### config.mk
export PLATFORM = asap7
export DESIGN_NAME = keypad_scanner
export DESIGN_NICKNAME = d
export VERILOG_FILES = /design/src/rtl/keypad_scanner.sv
export SDC_FILE = /design/constraint.sdc
export NUM_CORES = 1
export LEC_CHECK = 0
export BUFFER_PORTS_ARGS = -buffer_cell BUFx4_ASAP7_75t_R
export CORE_MARGIN = 2
export CORE_UTILIZATION = 47
export CORNER = TC
export CTS_CLUSTER_DIAMETER = 10
export DETAILED_ROUTE_END_ITERATION = 8
export PLACE_DENSITY_LB_ADDON = 0.05
export SLEW_MARGIN = 25
export SYNTH_ARGS = -nofsm -noshare
export SYNTH_HDL_FRONTEND = slang
export SYNTH_SLANG_ARGS = --single-unit
### constraint.sdc
# times in ps, capacitances in fF
create_clock -name clk -period 470 [get_ports clk]
set_input_delay 23.5 -clock clk [delete_from_list [all_inputs] [get_ports clk]]
set_output_delay 23.5 -clock clk [all_outputs]
set_load 2 [all_outputs]
### src/rtl/keypad_scanner.sv
// Matrix keypad scanner: active-low one-hot column scan, debounced press/release, one code per press on valid/ready.
// Define KEYPAD_REPEAT_EN to add auto-repeat events while a key is held.
module keypad_scanner #(
    parameter int ROWS         = 4,
    parameter int COLS         = 4,
    parameter int SETTLE       = 16,
    parameter int DEBOUNCE     = 1000,
    parameter int REPEAT_DELAY = 50000,
    parameter int REPEAT_RATE  = 10000,
    localparam int CW          = $clog2(ROWS*COLS)
) (
    input  logic            clk,
    input  logic            rst_n,
    input  logic [ROWS-1:0] row,
    output logic [COLS-1:0] col,
    output logic [CW-1:0]   key_code,
    output logic            key_valid,
    input  logic            key_ready,
    output logic            key_pressed,
    output logic            overrun,
    input  logic            overrun_clr
);

    localparam int CIW     = $clog2(COLS);
    localparam int RIW     = $clog2(ROWS);
    localparam int CNT_MAX = (SETTLE > DEBOUNCE) ? SETTLE : DEBOUNCE;
    localparam int CNTW    = $clog2(CNT_MAX + 1);
    localparam logic [CNTW-1:0] SETTLE_LAST = CNTW'(SETTLE - 1);
    localparam logic [CNTW-1:0] DB_LAST     = CNTW'(DEBOUNCE - 1);

    if (ROWS < 2 || ROWS > 8 || COLS < 2 || COLS > 8 || SETTLE < 1 || DEBOUNCE < 1 ||
        REPEAT_DELAY < 1 || REPEAT_RATE < 1) begin : g_bad_param
        $error("keypad_scanner: parameter out of range");
    end

    typedef enum logic [1:0] {S_SCAN, S_DEBOUNCE, S_HELD, S_RELEASE} state_t;

    state_t          state_q;
    logic [ROWS-1:0] row_s1_q, rs_q;
    logic [COLS-1:0] col_q;
    logic [CIW-1:0]  col_idx_q;
    logic [RIW-1:0]  row_idx_q;
    logic [CNTW-1:0] cnt_q;
    logic [CW-1:0]   key_code_q;
    logic            key_valid_q, key_pressed_q, overrun_q;

    logic [CIW-1:0]  col_nxt;
    logic [RIW-1:0]  low_row;
    logic            any_low, row_up, press_evt, emit;
    logic [CW-1:0]   code;

    function automatic logic [COLS-1:0] col_drive(input logic [CIW-1:0] c);
        col_drive = ~(COLS'(1) << c);
    endfunction

    assign col_nxt   = (col_idx_q == CIW'(COLS - 1)) ? '0 : col_idx_q + CIW'(1);
    assign row_up    = rs_q[row_idx_q];
    assign code      = CW'(int'(row_idx_q) * COLS + int'(col_idx_q));
    assign press_evt = (state_q == S_DEBOUNCE) && !row_up && (cnt_q == DB_LAST);

    // Lowest-index low row wins when several rows of one column are down.
    always_comb begin
        low_row = '0;
        any_low = 1'b0;
        for (int i = ROWS - 1; i >= 0; i--) begin
            if (!rs_q[i]) begin
                low_row = RIW'(i);
                any_low = 1'b1;
            end
        end
    end

`ifdef KEYPAD_REPEAT_EN
    localparam int RPT_MAX = (REPEAT_DELAY > REPEAT_RATE) ? REPEAT_DELAY : REPEAT_RATE;
    localparam int RPTW    = $clog2(RPT_MAX + 1);
    localparam logic [RPTW-1:0] DELAY_LAST = RPTW'(REPEAT_DELAY - 1);
    localparam logic [RPTW-1:0] RATE_LAST  = RPTW'(REPEAT_RATE - 1);

    logic [RPTW-1:0] rpt_cnt_q;
    logic            rpt_first_q;
    logic            rpt_evt;

    assign rpt_evt = (state_q == S_HELD) && !row_up &&
                     (rpt_cnt_q == (rpt_first_q ? DELAY_LAST : RATE_LAST));
    assign emit    = press_evt | rpt_evt;
`else
    assign emit    = press_evt;
`endif

    always_ff @(posedge clk or negedge rst_n) begin
        if (!rst_n) begin
            state_q       <= S_SCAN;
            row_s1_q      <= '1;
            rs_q          <= '1;
            col_q         <= '1;
            col_idx_q     <= '0;
            row_idx_q     <= '0;
            cnt_q         <= '0;
            key_code_q    <= '0;
            key_valid_q   <= 1'b0;
            key_pressed_q <= 1'b0;
            overrun_q     <= 1'b0;
`ifdef KEYPAD_REPEAT_EN
            rpt_cnt_q     <= '0;
            rpt_first_q   <= 1'b1;
`endif
        end else begin
            row_s1_q <= row;
            rs_q     <= row_s1_q;

            // A drop in the same cycle as a clear leaves overrun set.
            if (overrun_clr) overrun_q <= 1'b0;
            if (emit) begin
                if (!key_valid_q || key_ready) begin
                    key_code_q  <= code;
                    key_valid_q <= 1'b1;
                end else begin
                    overrun_q <= 1'b1;
                end
            end else if (key_valid_q && key_ready) begin
                key_valid_q <= 1'b0;
            end

            case (state_q)
                S_SCAN: begin
                    if (col_q[col_idx_q]) begin
                        col_q <= col_drive(col_idx_q);
                    end else if (cnt_q == SETTLE_LAST) begin
                        cnt_q <= '0;
                        if (any_low) begin
                            row_idx_q <= low_row;
                            state_q   <= S_DEBOUNCE;
                        end else begin
                            col_idx_q <= col_nxt;
                            col_q     <= col_drive(col_nxt);
                        end
                    end else begin
                        cnt_q <= cnt_q + CNTW'(1);
                    end
                end
                S_DEBOUNCE: begin
                    if (row_up) begin
                        cnt_q     <= '0;
                        col_idx_q <= col_nxt;
                        col_q     <= col_drive(col_nxt);
                        state_q   <= S_SCAN;
                    end else if (cnt_q == DB_LAST) begin
                        cnt_q         <= '0;
                        key_pressed_q <= 1'b1;
                        state_q       <= S_HELD;
`ifdef KEYPAD_REPEAT_EN
                        rpt_cnt_q     <= '0;
                        rpt_first_q   <= 1'b1;
`endif
                    end else begin
                        cnt_q <= cnt_q + CNTW'(1);
                    end
                end
                S_HELD: begin
                    if (row_up) begin
                        cnt_q   <= '0;
                        state_q <= S_RELEASE;
`ifdef KEYPAD_REPEAT_EN
                    end else if (rpt_evt) begin
                        rpt_cnt_q   <= '0;
                        rpt_first_q <= 1'b0;
                    end else begin
                        rpt_cnt_q <= rpt_cnt_q + RPTW'(1);
`endif
                    end
                end
                S_RELEASE: begin
                    if (!row_up) begin
                        cnt_q <= '0;
                    end else if (cnt_q == DB_LAST) begin
                        cnt_q         <= '0;
                        key_pressed_q <= 1'b0;
                        col_idx_q     <= col_nxt;
                        col_q         <= col_drive(col_nxt);
                        state_q       <= S_SCAN;
                    end else begin
                        cnt_q <= cnt_q + CNTW'(1);
                    end
                end
                default: state_q <= S_SCAN;
            endcase
        end
    end

    assign col         = col_q;
    assign key_code    = key_code_q;
    assign key_valid   = key_valid_q;
    assign key_pressed = key_pressed_q;
    assign overrun     = overrun_q;

endmodule

==> results of run 1 <==
-- how the worst min path moves through the flow --
stage | from | to | slack [ps]
CTS | row[3] | row_s1_q[3] | 2
global placement | row[3] | row_s1_q[3] | 36
global route | row[1] | row_s1_q[1] | 0.1
finish | row[0] | row_s1_q[0] | 4
detailed placement | row[3] | row_s1_q[3] | 36
floorplan | rst_n | col[0] | -3
-- worst reg2reg max path: stages (launching register included) --
cell	delay, ps
DFFASRHQNx1	83
OR4x1	41
OR5x1	58
OR5x1	76
OR3x1	42
OAI21x1	9
BUFx2	19
-- power by group --
group / switching (mW) / internal [mW] / total (mW)
clock: 0.0339 / 0.0145 / 0.0484
combinational: 0.0636 / 0.0741 / 0.138
sequential: 0.0200 / 0.0924 / 0.112
total: 0.118 / 0.181 / 0.299
-- synthesized netlist by cell type, types with 5 or more instances --
library cell	n	area share (%)
AND2x2	9	2.8
AND3x1	9	2.8
BUFx6f	5	2.6
DFFASRHQNx1	35	47
INVx1	32	4.9
NAND2x1	14	4.3
NOR2x1	7	2.2
OA211x2	6	2.5
OA21x2	13	4.7
OAI21x1	7	2.9
OR3x1	5	1.5
OR4x1	6	2.2
XNOR2x2	8	4.5
-- final cells by class --
cell class              count  area, um^2
repair buffers             34       3.003
clock buffers               5      0.3645
tie cells                  35       1.531
clock inverters             3      0.2916
flip-flops and latches     35       13.27
well taps                  56       1.633
fillers                   322       23.81
multi-input cells         118       12.61
inverters                  33       1.458
-- cells by family (layout without fill, tap and decap cells) --
kind of cell / count (synthesis) / in the layout / synth area share (%)
and+or+nand+nor: 69 / 69 / 23.12
buffers and inverters: 41 / 75 / 8.633
AOI/OAI and AO/OA: 38 / 38 / 15.11
DFF: 35 / 35 / 46.76
xor gates and xnor gates: 10 / 10 / 5.755
adders and majority gates: 1 / 1 / 0.4625
other: 1 / 35 / 0.1542
-- stage by stage --
stage	util (%)	power [mW]	hold slack (ps)	cell area, um^2	setup WS (ps)
4_1_cts	58.93	0.2999	2.107	34.16	128.2
6_report	58.93	0.2986	3.598	34.16	126.6
3_5_place_dp	55.78	0.2500	36.11	32.34	146.9
5_1_grt	58.93	0.3114	0.1387	34.16	119.0
2_1_floorplan	-	0.2364	-3.168	29.86	162.4
3_3_place_gp	55.78	0.2500	36.05	32.34	149.0
-- timing repair --
item | in CTS | in global routing
hold buffers | 16 | 0
hold endpoints to repair | 41 | 0
setup endpoints to repair | 0 | 0
-- routing by layer --
layer / global-route usage, % / share of wire (%) / vias up
M7: 0 / 0 / -
M6: 0 / 0 / 0
M5: 1.015 / 1.7 / 0
M4: 1.714 / 7.4 / 11
M3: 8.893 / 50 / 66
M2: 9.559 / 41 / 1069
M1: - / - / 744
-- flip-flops by register name, summed over array words and instances (netlist names) --
name and flops:
row_s1_q 4, col 4, key_pressed 1, key_valid 1, row_idx_q 2, overrun 1
state_q 2, key_code 4, rs_q 4, col_idx_q 2, cnt_q 10
==> results.tsv, run 1 <==
metric	value	unit
ant diodes	0	
FF-to-FF setup slack	127	ps
minimum clock period	343.4	ps
ANT nets after route	0	
most frequent cells in the layout	35 x DFFASRHQNx1, 35 x TIEHIx1, 32 x INVx1	
Fmax achieved	2.912	GHz
endpoint class of the critical path	flop	
# rows	28	
WP data arrival	382	ps
synthesized area	28.37	um^2
Hold Fails Final Rpt	0	
Synth cell types	34	
Clock Path Buffers	2	
Async SR Flop Fraction	100.0	%
crit-path max cell delay	83	ps
worst IR drop on VDD	1748	uV
Top delay family on crit path	simple AND/OR/NAND/NOR gates	
final setup violation count	0	
Pleak	23.97	nW
CP max FO	6	
most used cell, CP	OR5x1	
post-cts sizing count	0	
Clock Latency Late Sink	54	ps
setup TNS	0	ps
first-pass GRT wire length	800	um
Post-synth top flop	DFFASRHQNx1	
max-slew violation count	0	
worst setup path end	overrun	
Layout Skew	5.684	ps
RSZ-0062 raised after global routing	no	
reg2reg path depth	6	
Worst-Margin Slew	103.2	ps
DPL Wire Length	341.1	um
syn avg cell area	0.1455	um^2
full die area	138.5	um^2
FF-to-FF Start	cnt_q[5]	
CTS Sinks	35	
die height	11.77	um
number of global-route vias before repair	1739	
largest net degree at the start of global routing	24	
status	complete, no violations	
max-cap violations	0	
slowest library cell on the worst path	DFFASRHQNx1	
cts bufs inserted	5	
vias per cell	5.925	
Buffers & Inverters on Critical Path	1	
Remaining Overflow, GRT	0	
drt first-iter violations	45	
Worst Hold Class	in -> reg	
Crit path depth	6	
Max H-tree Level	2	
Finished Layout Cells	319	
Rel. slew slack	67.75	%
postcts setup bufs	0	
GRT Overall Usage	4.360	%
M4 wire length	35	um
via count	1890	
Yosys warning count	1	
Synth Register Bits	35	
P&R area growth vs syn	20.40	%
CP Data Required Time	508	ps
WL final	470	um
M3 WL post-DR	233	um
hold path depth	3	
register area share after synthesis	46.76	%
Initial Util	48.94	%
critical path type	reg -> reg	
Inst Count DP	295	
cells along the critical path	OR4x1 -> OR5x1 -> OR5x1 -> OR3x1 -> OAI21x1 -> BUFx2	
nets	270	
Critical Path Source Type	flop	
Syn Inst Count	195	
Power Density	8740	nW/um^2
CTS tree	done	
core area	57.97	um^2
Routability Congestion	0.5660	
final worst path period share	73.06	%
Root Buffer	BUFx2	
layout cell share with drive strength beyond 1	34.60	%
M2 wire length	192	um
Clock Pin Slew Worst Setup and Hold Paths	39	ps
Reg-to-Reg End	overrun	
Die X	11.77	um
# DRC	0	
PortBufs	18	
crit path from	cnt_q[5]	
wire length per cell	1.473	um
DR pass1 iterations	2	
IO Count	19	
Note: power is estimated with default switching activity, not from simulation.
==> inputs of run 2 (changes only) <==
==> constraint.sdc (replaced) <==
# times in ps, capacitances in fF
create_clock -name clk -period 330 [get_ports clk]
set_input_delay 16.5 -clock clk [delete_from_list [all_inputs] [get_ports clk]]
set_output_delay 16.5 -clock clk [all_outputs]
set_load 2 [all_outputs]
==> results.tsv, run 2 (same netlist as run 1, synthesis figures left out) <==
metric	value	unit	change
# DRC	0		unchanged
DPL Wire Length	353.1	um	+3.5%
Finished Layout Cells	334		+4.7%
Largest register FFs	10		unchanged
Max H-tree Level	2		unchanged
max-cap violations	0		unchanged
Clock Pin Slew Worst Setup and Hold Paths	34	ps	-5 ps
Setup WS pre-CTS	9.095	ps	-137.8 ps
core area	57.97	um^2	unchanged
Die X	11.77	um	unchanged
minimum clock period	317.6	ps	-25.75 ps
Net Sw Power	163.2	uW	+39%
PortBufs	18		unchanged
sw frac	36.28	%	-3.1 points
design area	35.58	um^2	+4.1%
max-slew violation count	0		unchanged
Clock Latency Late Sink	52	ps	-2 ps
WL final	485	um	+3.2%
endpoint class of the critical path	flop		
wire length per cell	1.452	um	-1.4%
Layout Skew	4.618	ps	-1.066 ps
vias per cell	5.686		-4.0%
largest net degree at the start of global routing	24		unchanged
ANT nets after route	0		unchanged
area of the multi-input gates	12.63	um^2	+0.12%
CP Data Required Time	365	ps	-143 ps
dpl cell area	33.21	um^2	+2.7%
cts bufs inserted	5		unchanged
Seq pwr share	34.9	%	-2.8 points
worst IR drop on VDD	2966	uV	+70%
Routability Congestion	0.5538		-2.2%
final setup violation count	0		unchanged
CTS tree	done		
post-route core utilization	61.37	%	+2.4 points
Clk pwr share	18.2	%	+2.0 points
Inst Count DP	305		+3.4%
Rel. slew slack	67.38	%	-0.37 points
crit-path max cell delay	78	ps	-4 ps
Pleak	26.11	nW	+8.9%
setup ws final	12.35	ps	-114.3 ps
# rows	28		unchanged
Biggest register	cnt_q		
ant diodes	0		unchanged
postcts setup bufs	0		unchanged
Power Density	12650	nW/um^2	+45%
CP max FO	6		unchanged
register area	13.27	um^2	unchanged
P&R area growth vs syn	25.38	%	
first-pass GRT wire length	827	um	+3.4%
layout cell share with drive strength beyond 1	38.49	%	+3.9 points
via count	1899		+0.48%
CTS Sinks	35		unchanged
Fmax achieved	3.148	GHz	+8.1%
# fillers	311		-3.4%
Buffers & Inverters on Critical Path	0		-1
RSZ-0062 raised after global routing	no		
Worst Hold Class	in -> reg		
status	complete, no violations		
cells along the critical path	OR4x1 -> OR5x1 -> OR5x2 -> OR3x1 -> OAI21x1		
WP data arrival	353	ps	-29 ps
IO Count	19		unchanged
slowest library cell on the worst path	DFFASRHQNx1		
Root Buffer	BUFx2		
full die area	138.5	um^2	unchanged
critical path type	reg -> reg		
Critical Path Source Type	flop		
final worst path period share	96.26	%	+23 points
Remaining Overflow, GRT	0		unchanged
nets	285		+5.6%
Clock Path Buffers	2		unchanged
drt first-iter violations	54		+20%
Initial Util	48.94	%	unchanged
most frequent cells in the layout	35 x DFFASRHQNx1, 35 x TIEHIx1, 32 x INVx1		
setup TNS	0	ps	unchanged
Hold Fails Final Rpt	0		unchanged
GRT Overall Usage	4.516	%	+0.16 points
P_int	286.6	uW	+58%
DR pass1 iterations	2		unchanged
Worst-Margin Slew	104.4	ps	+1.173 ps
Top delay family on crit path	simple AND/OR/NAND/NOR gates		
number of global-route vias before repair	1869		+7.5%
die height	11.77	um	unchanged
Comb pwr share	46.8	%	+0.7 points
## run 2: changes by cell type in the layout (fill, tap and decap cells not counted), sizes merged
cell | previous run | this run
BUF | 39 | 56
INV | 36 | 34
## run 2: stage by stage
step                power, mW  hold WS [ps]
finish                 0.4499         2.832
global route           0.4695        0.3554
floorplan              0.3367        -10.17
CTS                    0.4519         2.403
detailed placement     0.3672         29.09
global placement       0.3678         29.05
## run 2: final cells by class
class / count / area share, %
Clock buffer: 7 / 2.090
Clock inverter: 1 / 0.2049
Inverter: 33 / 4.098
Multi-Input combinational cell: 118 / 35.49
Sequential cell: 35 / 37.30
Tap cell: 56 / 4.590
Tie cell: 35 / 4.303
Timing Repair Buffer: 49 / 11.93
## run 2: repair_timing
action,4_1_cts,5_1_grt
hold buffers,20,1
resized for setup,0,1
endpoints found under the hold margin,41,1
setup endpoints to repair,0,5
## run 2: worst paths after layout
check	start	to	slack [ps]	depth (start not counted)
worst max-delay path	cnt_q[6]	overrun	12	5
max in group asynchronous	rst_n	cnt_q[8]	231	5
worst min-delay path	key_ready	overrun	3	4
worst max register to register	cnt_q[6]	overrun	12	5
min in group asynchronous	rst_n	col[2]	15	4
worst min register to register	row_s1_q[0]	rs_q[0]	45	1
## run 2: layer usage
layer | share of wire, % | vias up | routed length, um | global-route usage (%)
M1 | - | 775 | - | -
M2 | 39 | 1045 | 190 | 9.496
M3 | 51 | 69 | 249 | 9.559
M4 | 8.0 | 10 | 39 | 1.975
M5 | 1.4 | 0 | 7 | 0.8358
M6 | 0 | 0 | 0 | 0
M7 | 0 | - | 0 | 0
## run 2: worst min-delay path: cells and delay by family
kind	cells	cell delay, ps
buf+inv	2	36
simple gates	1	16
compound gates	1	7
## run 2: power groups by stage
| stage | Clock [mW] | Combinational [mW] | Sequential, mW |
|---|---|---|---|
| 2_1_floorplan | 0 | 0.182 | 0.155 |
| 3_3_place_gp | 0 | 0.207 | 0.161 |
| 3_5_place_dp | 0 | 0.206 | 0.161 |
| 4_1_cts | 0.0831 | 0.211 | 0.157 |
| 5_1_grt | 0.0879 | 0.222 | 0.160 |
| 6_report | 0.0820 | 0.211 | 0.157 |
==> inputs of run 3 (changes only) <==
--- a/config.mk
+++ b/config.mk
@@ -5,6 +5,7 @@
 export SDC_FILE = /design/constraint.sdc
 export NUM_CORES = 1
 export LEC_CHECK = 0
+export ABC_AREA = 1
 export BUFFER_PORTS_ARGS = -buffer_cell BUFx4_ASAP7_75t_R
 export CORE_MARGIN = 2
 export CORE_UTILIZATION = 47
==> results.tsv, run 3 <==
metric	value	unit	change
status	complete, no violations		
crit-path max cell delay	90	ps	+11 ps
number of global-route vias before repair	2324		+24%
via count	2422		+28%
core area	75.58	um^2	+30%
Syn Inst Count	285		+46%
Layout Skew	5.766	ps	+1.148 ps
layout cell share with drive strength beyond 1	24.52	%	-14 points
first-pass GRT wire length	1102	um	+33%
Comb pwr share	64.1	%	+17 points
full die area	164.1	um^2	+18%
Clock Latency Late Sink	56	ps	+4 ps
register area share after synthesis	36.36	%	-10 points
leading cell type in the layout, fill and taps excluded	NAND2x1		
Seq pwr share	24.4	%	-10 points
Yosys warning count	1		unchanged
Synth Register Bits	35		unchanged
minimum clock period	303.4	ps	-14.23 ps
Setup WS pre-CTS	27.85	ps	+18.75 ps
Critical Path Source Type	flop		
Hold Fails Final Rpt	0		unchanged
Worst-Margin Slew	130.1	ps	+25.72 ps
Reg-to-Reg End	cnt_q[0]		
max layer used	M5		
area share of the largest cell type after synthesis	36.36	%	-10 points
M2 wire length	270	um	+42%
max-slew violation count	0		unchanged
Initial Util	48.28	%	-0.66 points
CP Data Required Time	366	ps	about the same
setup TNS	0	ps	unchanged
final worst path period share	91.95	%	-4.3 points
RSZ-0062 raised after global routing	no		
DR pass1 iterations	3		+1
synthesized area	36.49	um^2	+29%
reg2reg path depth	9		+4
Finished Layout Cells	431		+29%
Remaining Overflow, GRT	0		unchanged
Largest register FFs	10		unchanged
leading area contributor after synthesis	DFFASRHQNx1		
Biggest register	cnt_q		
wire length per cell	1.506	um	+3.7%
Power Density	14100	nW/um^2	+12%
slowest library cell on the worst path	DFFASRHQNx1		
worst setup path end	cnt_q[0]		
endpoint class of the critical path	flop		
Net Sw Power	327.6	uW	+100%
vias per cell	5.619		-1.2%
Buffers & Inverters on Critical Path	2		+2
final setup violation count	0		unchanged
Clock Pin Slew Worst Setup and Hold Paths	39	ps	+5 ps
Max H-tree Level	2		unchanged
M3 WL post-DR	326	um	+31%
setup ws final	26.58	ps	+14.23 ps
post-cts sizing count	0		unchanged
Async SR Flop Fraction	100.0	%	unchanged
FF-to-FF setup slack	27	ps	+14 ps
Post-synth top flop	DFFASRHQNx1		
Top delay family on crit path	simple AND/OR/NAND/NOR gates		
Root Buffer	BUFx2		
Die X	12.81	um	+8.9%
CTS Sinks	35		unchanged
largest net degree at the start of global routing	28		+17%
Pleak	30.47	nW	+17%
Fmax achieved	3.296	GHz	+4.7%
count leader, synth	NAND2x1		
# rows	32		+14%
top post-synthesis cells by area	DFFASRHQNx1 36%, NAND2x1 12%, NOR2x1 10%, OAI21x1 9.6%, INVx1 4.9%		
most used cell, CP	NOR2x1		
worst IR drop on VDD	3982	uV	+34%
Rel. slew slack	59.34	%	-8.0 points
die height	12.81	um	+8.9%
Routability Congestion	0.5743		+3.7%
critical path type	reg -> reg		
GRT Overall Usage	5.118	%	+0.60 points
WP data arrival	340	ps	-13 ps
drt first-iter violations	34		-37%
Inst Count DP	403		+32%
most frequent cells in the layout	48 x NAND2x1, 42 x NOR2x1, 41 x INVx1		
cts bufs inserted	5		unchanged
ant diodes	0		unchanged
Crit path depth	9		+4
Post-synth top cells	48 x NAND2x1, 42 x NOR2x1, 41 x INVx1		
P&R area growth vs syn	19.70	%	
M4 wire length	37	um	-5.1%
WL final	649	um	+34%
CP max FO	6		unchanged
Worst Hold Class	in -> async		
DPL Wire Length	515.8	um	+46%
crit path from	row_idx_q[0]		
CTS tree	done		
# DRC	0		unchanged
ANT nets after route	0		unchanged
IO Count	19		unchanged
Clock Path Buffers	2		unchanged
PortBufs	18		unchanged
max-cap violations	0		unchanged
P_int	288.4	uW	+0.60%
Clk pwr share	11.5	%	-6.7 points
syn avg cell area	0.1280	um^2	-12%
nets	374		+31%
cells along the critical path	INVx4 -> NOR2x1 -> INVx1 -> NAND2x1 -> AOI21x1 -> NOR2x2 -> NAND2x1 -> NOR2x1 -> NOR2x1		
Synth cell types	30		-12%
FF-to-FF Start	row_idx_q[0]		
sw frac	53.18	%	+17 points
## run 3: cell count changes after synthesis, sizes merged, moves of 9 or more
cell,previous run,this run
NOR2,8,49
AO21,4,13
NAND2,15,51
OAI21,7,30
AOI21,1,14
INV,33,49
OA21,13,2
## run 3: kinds of logic after synthesis
kind of cell	Yosys count	synth area share, %
buffers and inverters	56	8.750
flip-flops	35	36.36
XOR/XNOR	5	2.197
AND/OR/NAND/NOR	127	34.08
other	1	0.1199
AO/OA/AOI/OAI	61	18.50
## run 3: how the worst min path moves through the flow
| stage | start | to | depth (start not counted) | slack [ps] |
|---|---|---|---|---|
| global placement | row[3] | row_s1_q[3] | 1 | 29 |
| detailed placement | row[3] | row_s1_q[3] | 1 | 29 |
| global route | rst_n | row_s1_q[1] | 4 | 4 |
| CTS | rst_n | row_s1_q[1] | 4 | 4 |
| finish | rst_n | row_s1_q[1] | 4 | 6 |
| floorplan | rst_n | col[0] | 0 | -10 |
## run 3: repair_timing
| item | CTS | global route |
|---|---|---|
| hold buffers | 20 | 0 |
| hold endpoints to repair | 41 | 0 |
| setup buffers | 0 | 0 |
## run 3: worst register-to-register path: stages (launching register included)
cell and delay, ps:
DFFASRHQNx1 90, INVx4 24, NOR2x1 22, INVx1 16, NAND2x1 16, AOI21x1 26, NOR2x2 30, NAND2x1 20
NOR2x1 25, NOR2x1 17
## run 3: layout make-up
class / instances / area, um^2
Fill cell: 455 / 31.90
Multi-Input combinational cell: 193 / 19.99
Sequential cell: 35 / 13.27
Timing Repair Buffer: 47 / 4.082
Inverter: 49 / 2.289
Tap cell: 64 / 1.866
Tie cell: 35 / 1.531
Clock buffer: 5 / 0.3645
Clock inverter: 3 / 0.2916
## run 3: metrics by stage
| step | hold WS [ps] | instance area [um^2] | util (%) | total power [mW] |
|---|---|---|---|---|
| after floorplan | -10.17 | 37.98 | - | 0.5022 |
| after global placement | 29.03 | 41.57 | 55.00 | 0.5461 |
| after detailed placement | 29.11 | 41.57 | 55.00 | 0.5477 |
| after CTS | 4.169 | 43.68 | 57.79 | 0.6224 |
| after global routing | 3.963 | 43.68 | 57.79 | 0.6451 |
| final | 5.766 | 43.68 | 57.79 | 0.6160 |
## run 3: layer usage
metal / vias to the layer above / track usage, %
M2: 1327 / 11.51
M6: 0 / 0
M4: 13 / 1.522
M5: 0 / 1.337
M3: 76 / 10.39
M7: - / 0
M1: 1006 / -
## run 3: power groups by stage
stage | combinational, mW | sequential (mW) | clock (mW)
6_report | 0.395 | 0.151 | 0.0707
5_1_grt | 0.417 | 0.152 | 0.0754
4_1_cts | 0.399 | 0.151 | 0.0726
3_5_place_dp | 0.393 | 0.155 | 0
3_3_place_gp | 0.392 | 0.155 | 0
2_1_floorplan | 0.355 | 0.147 | 0
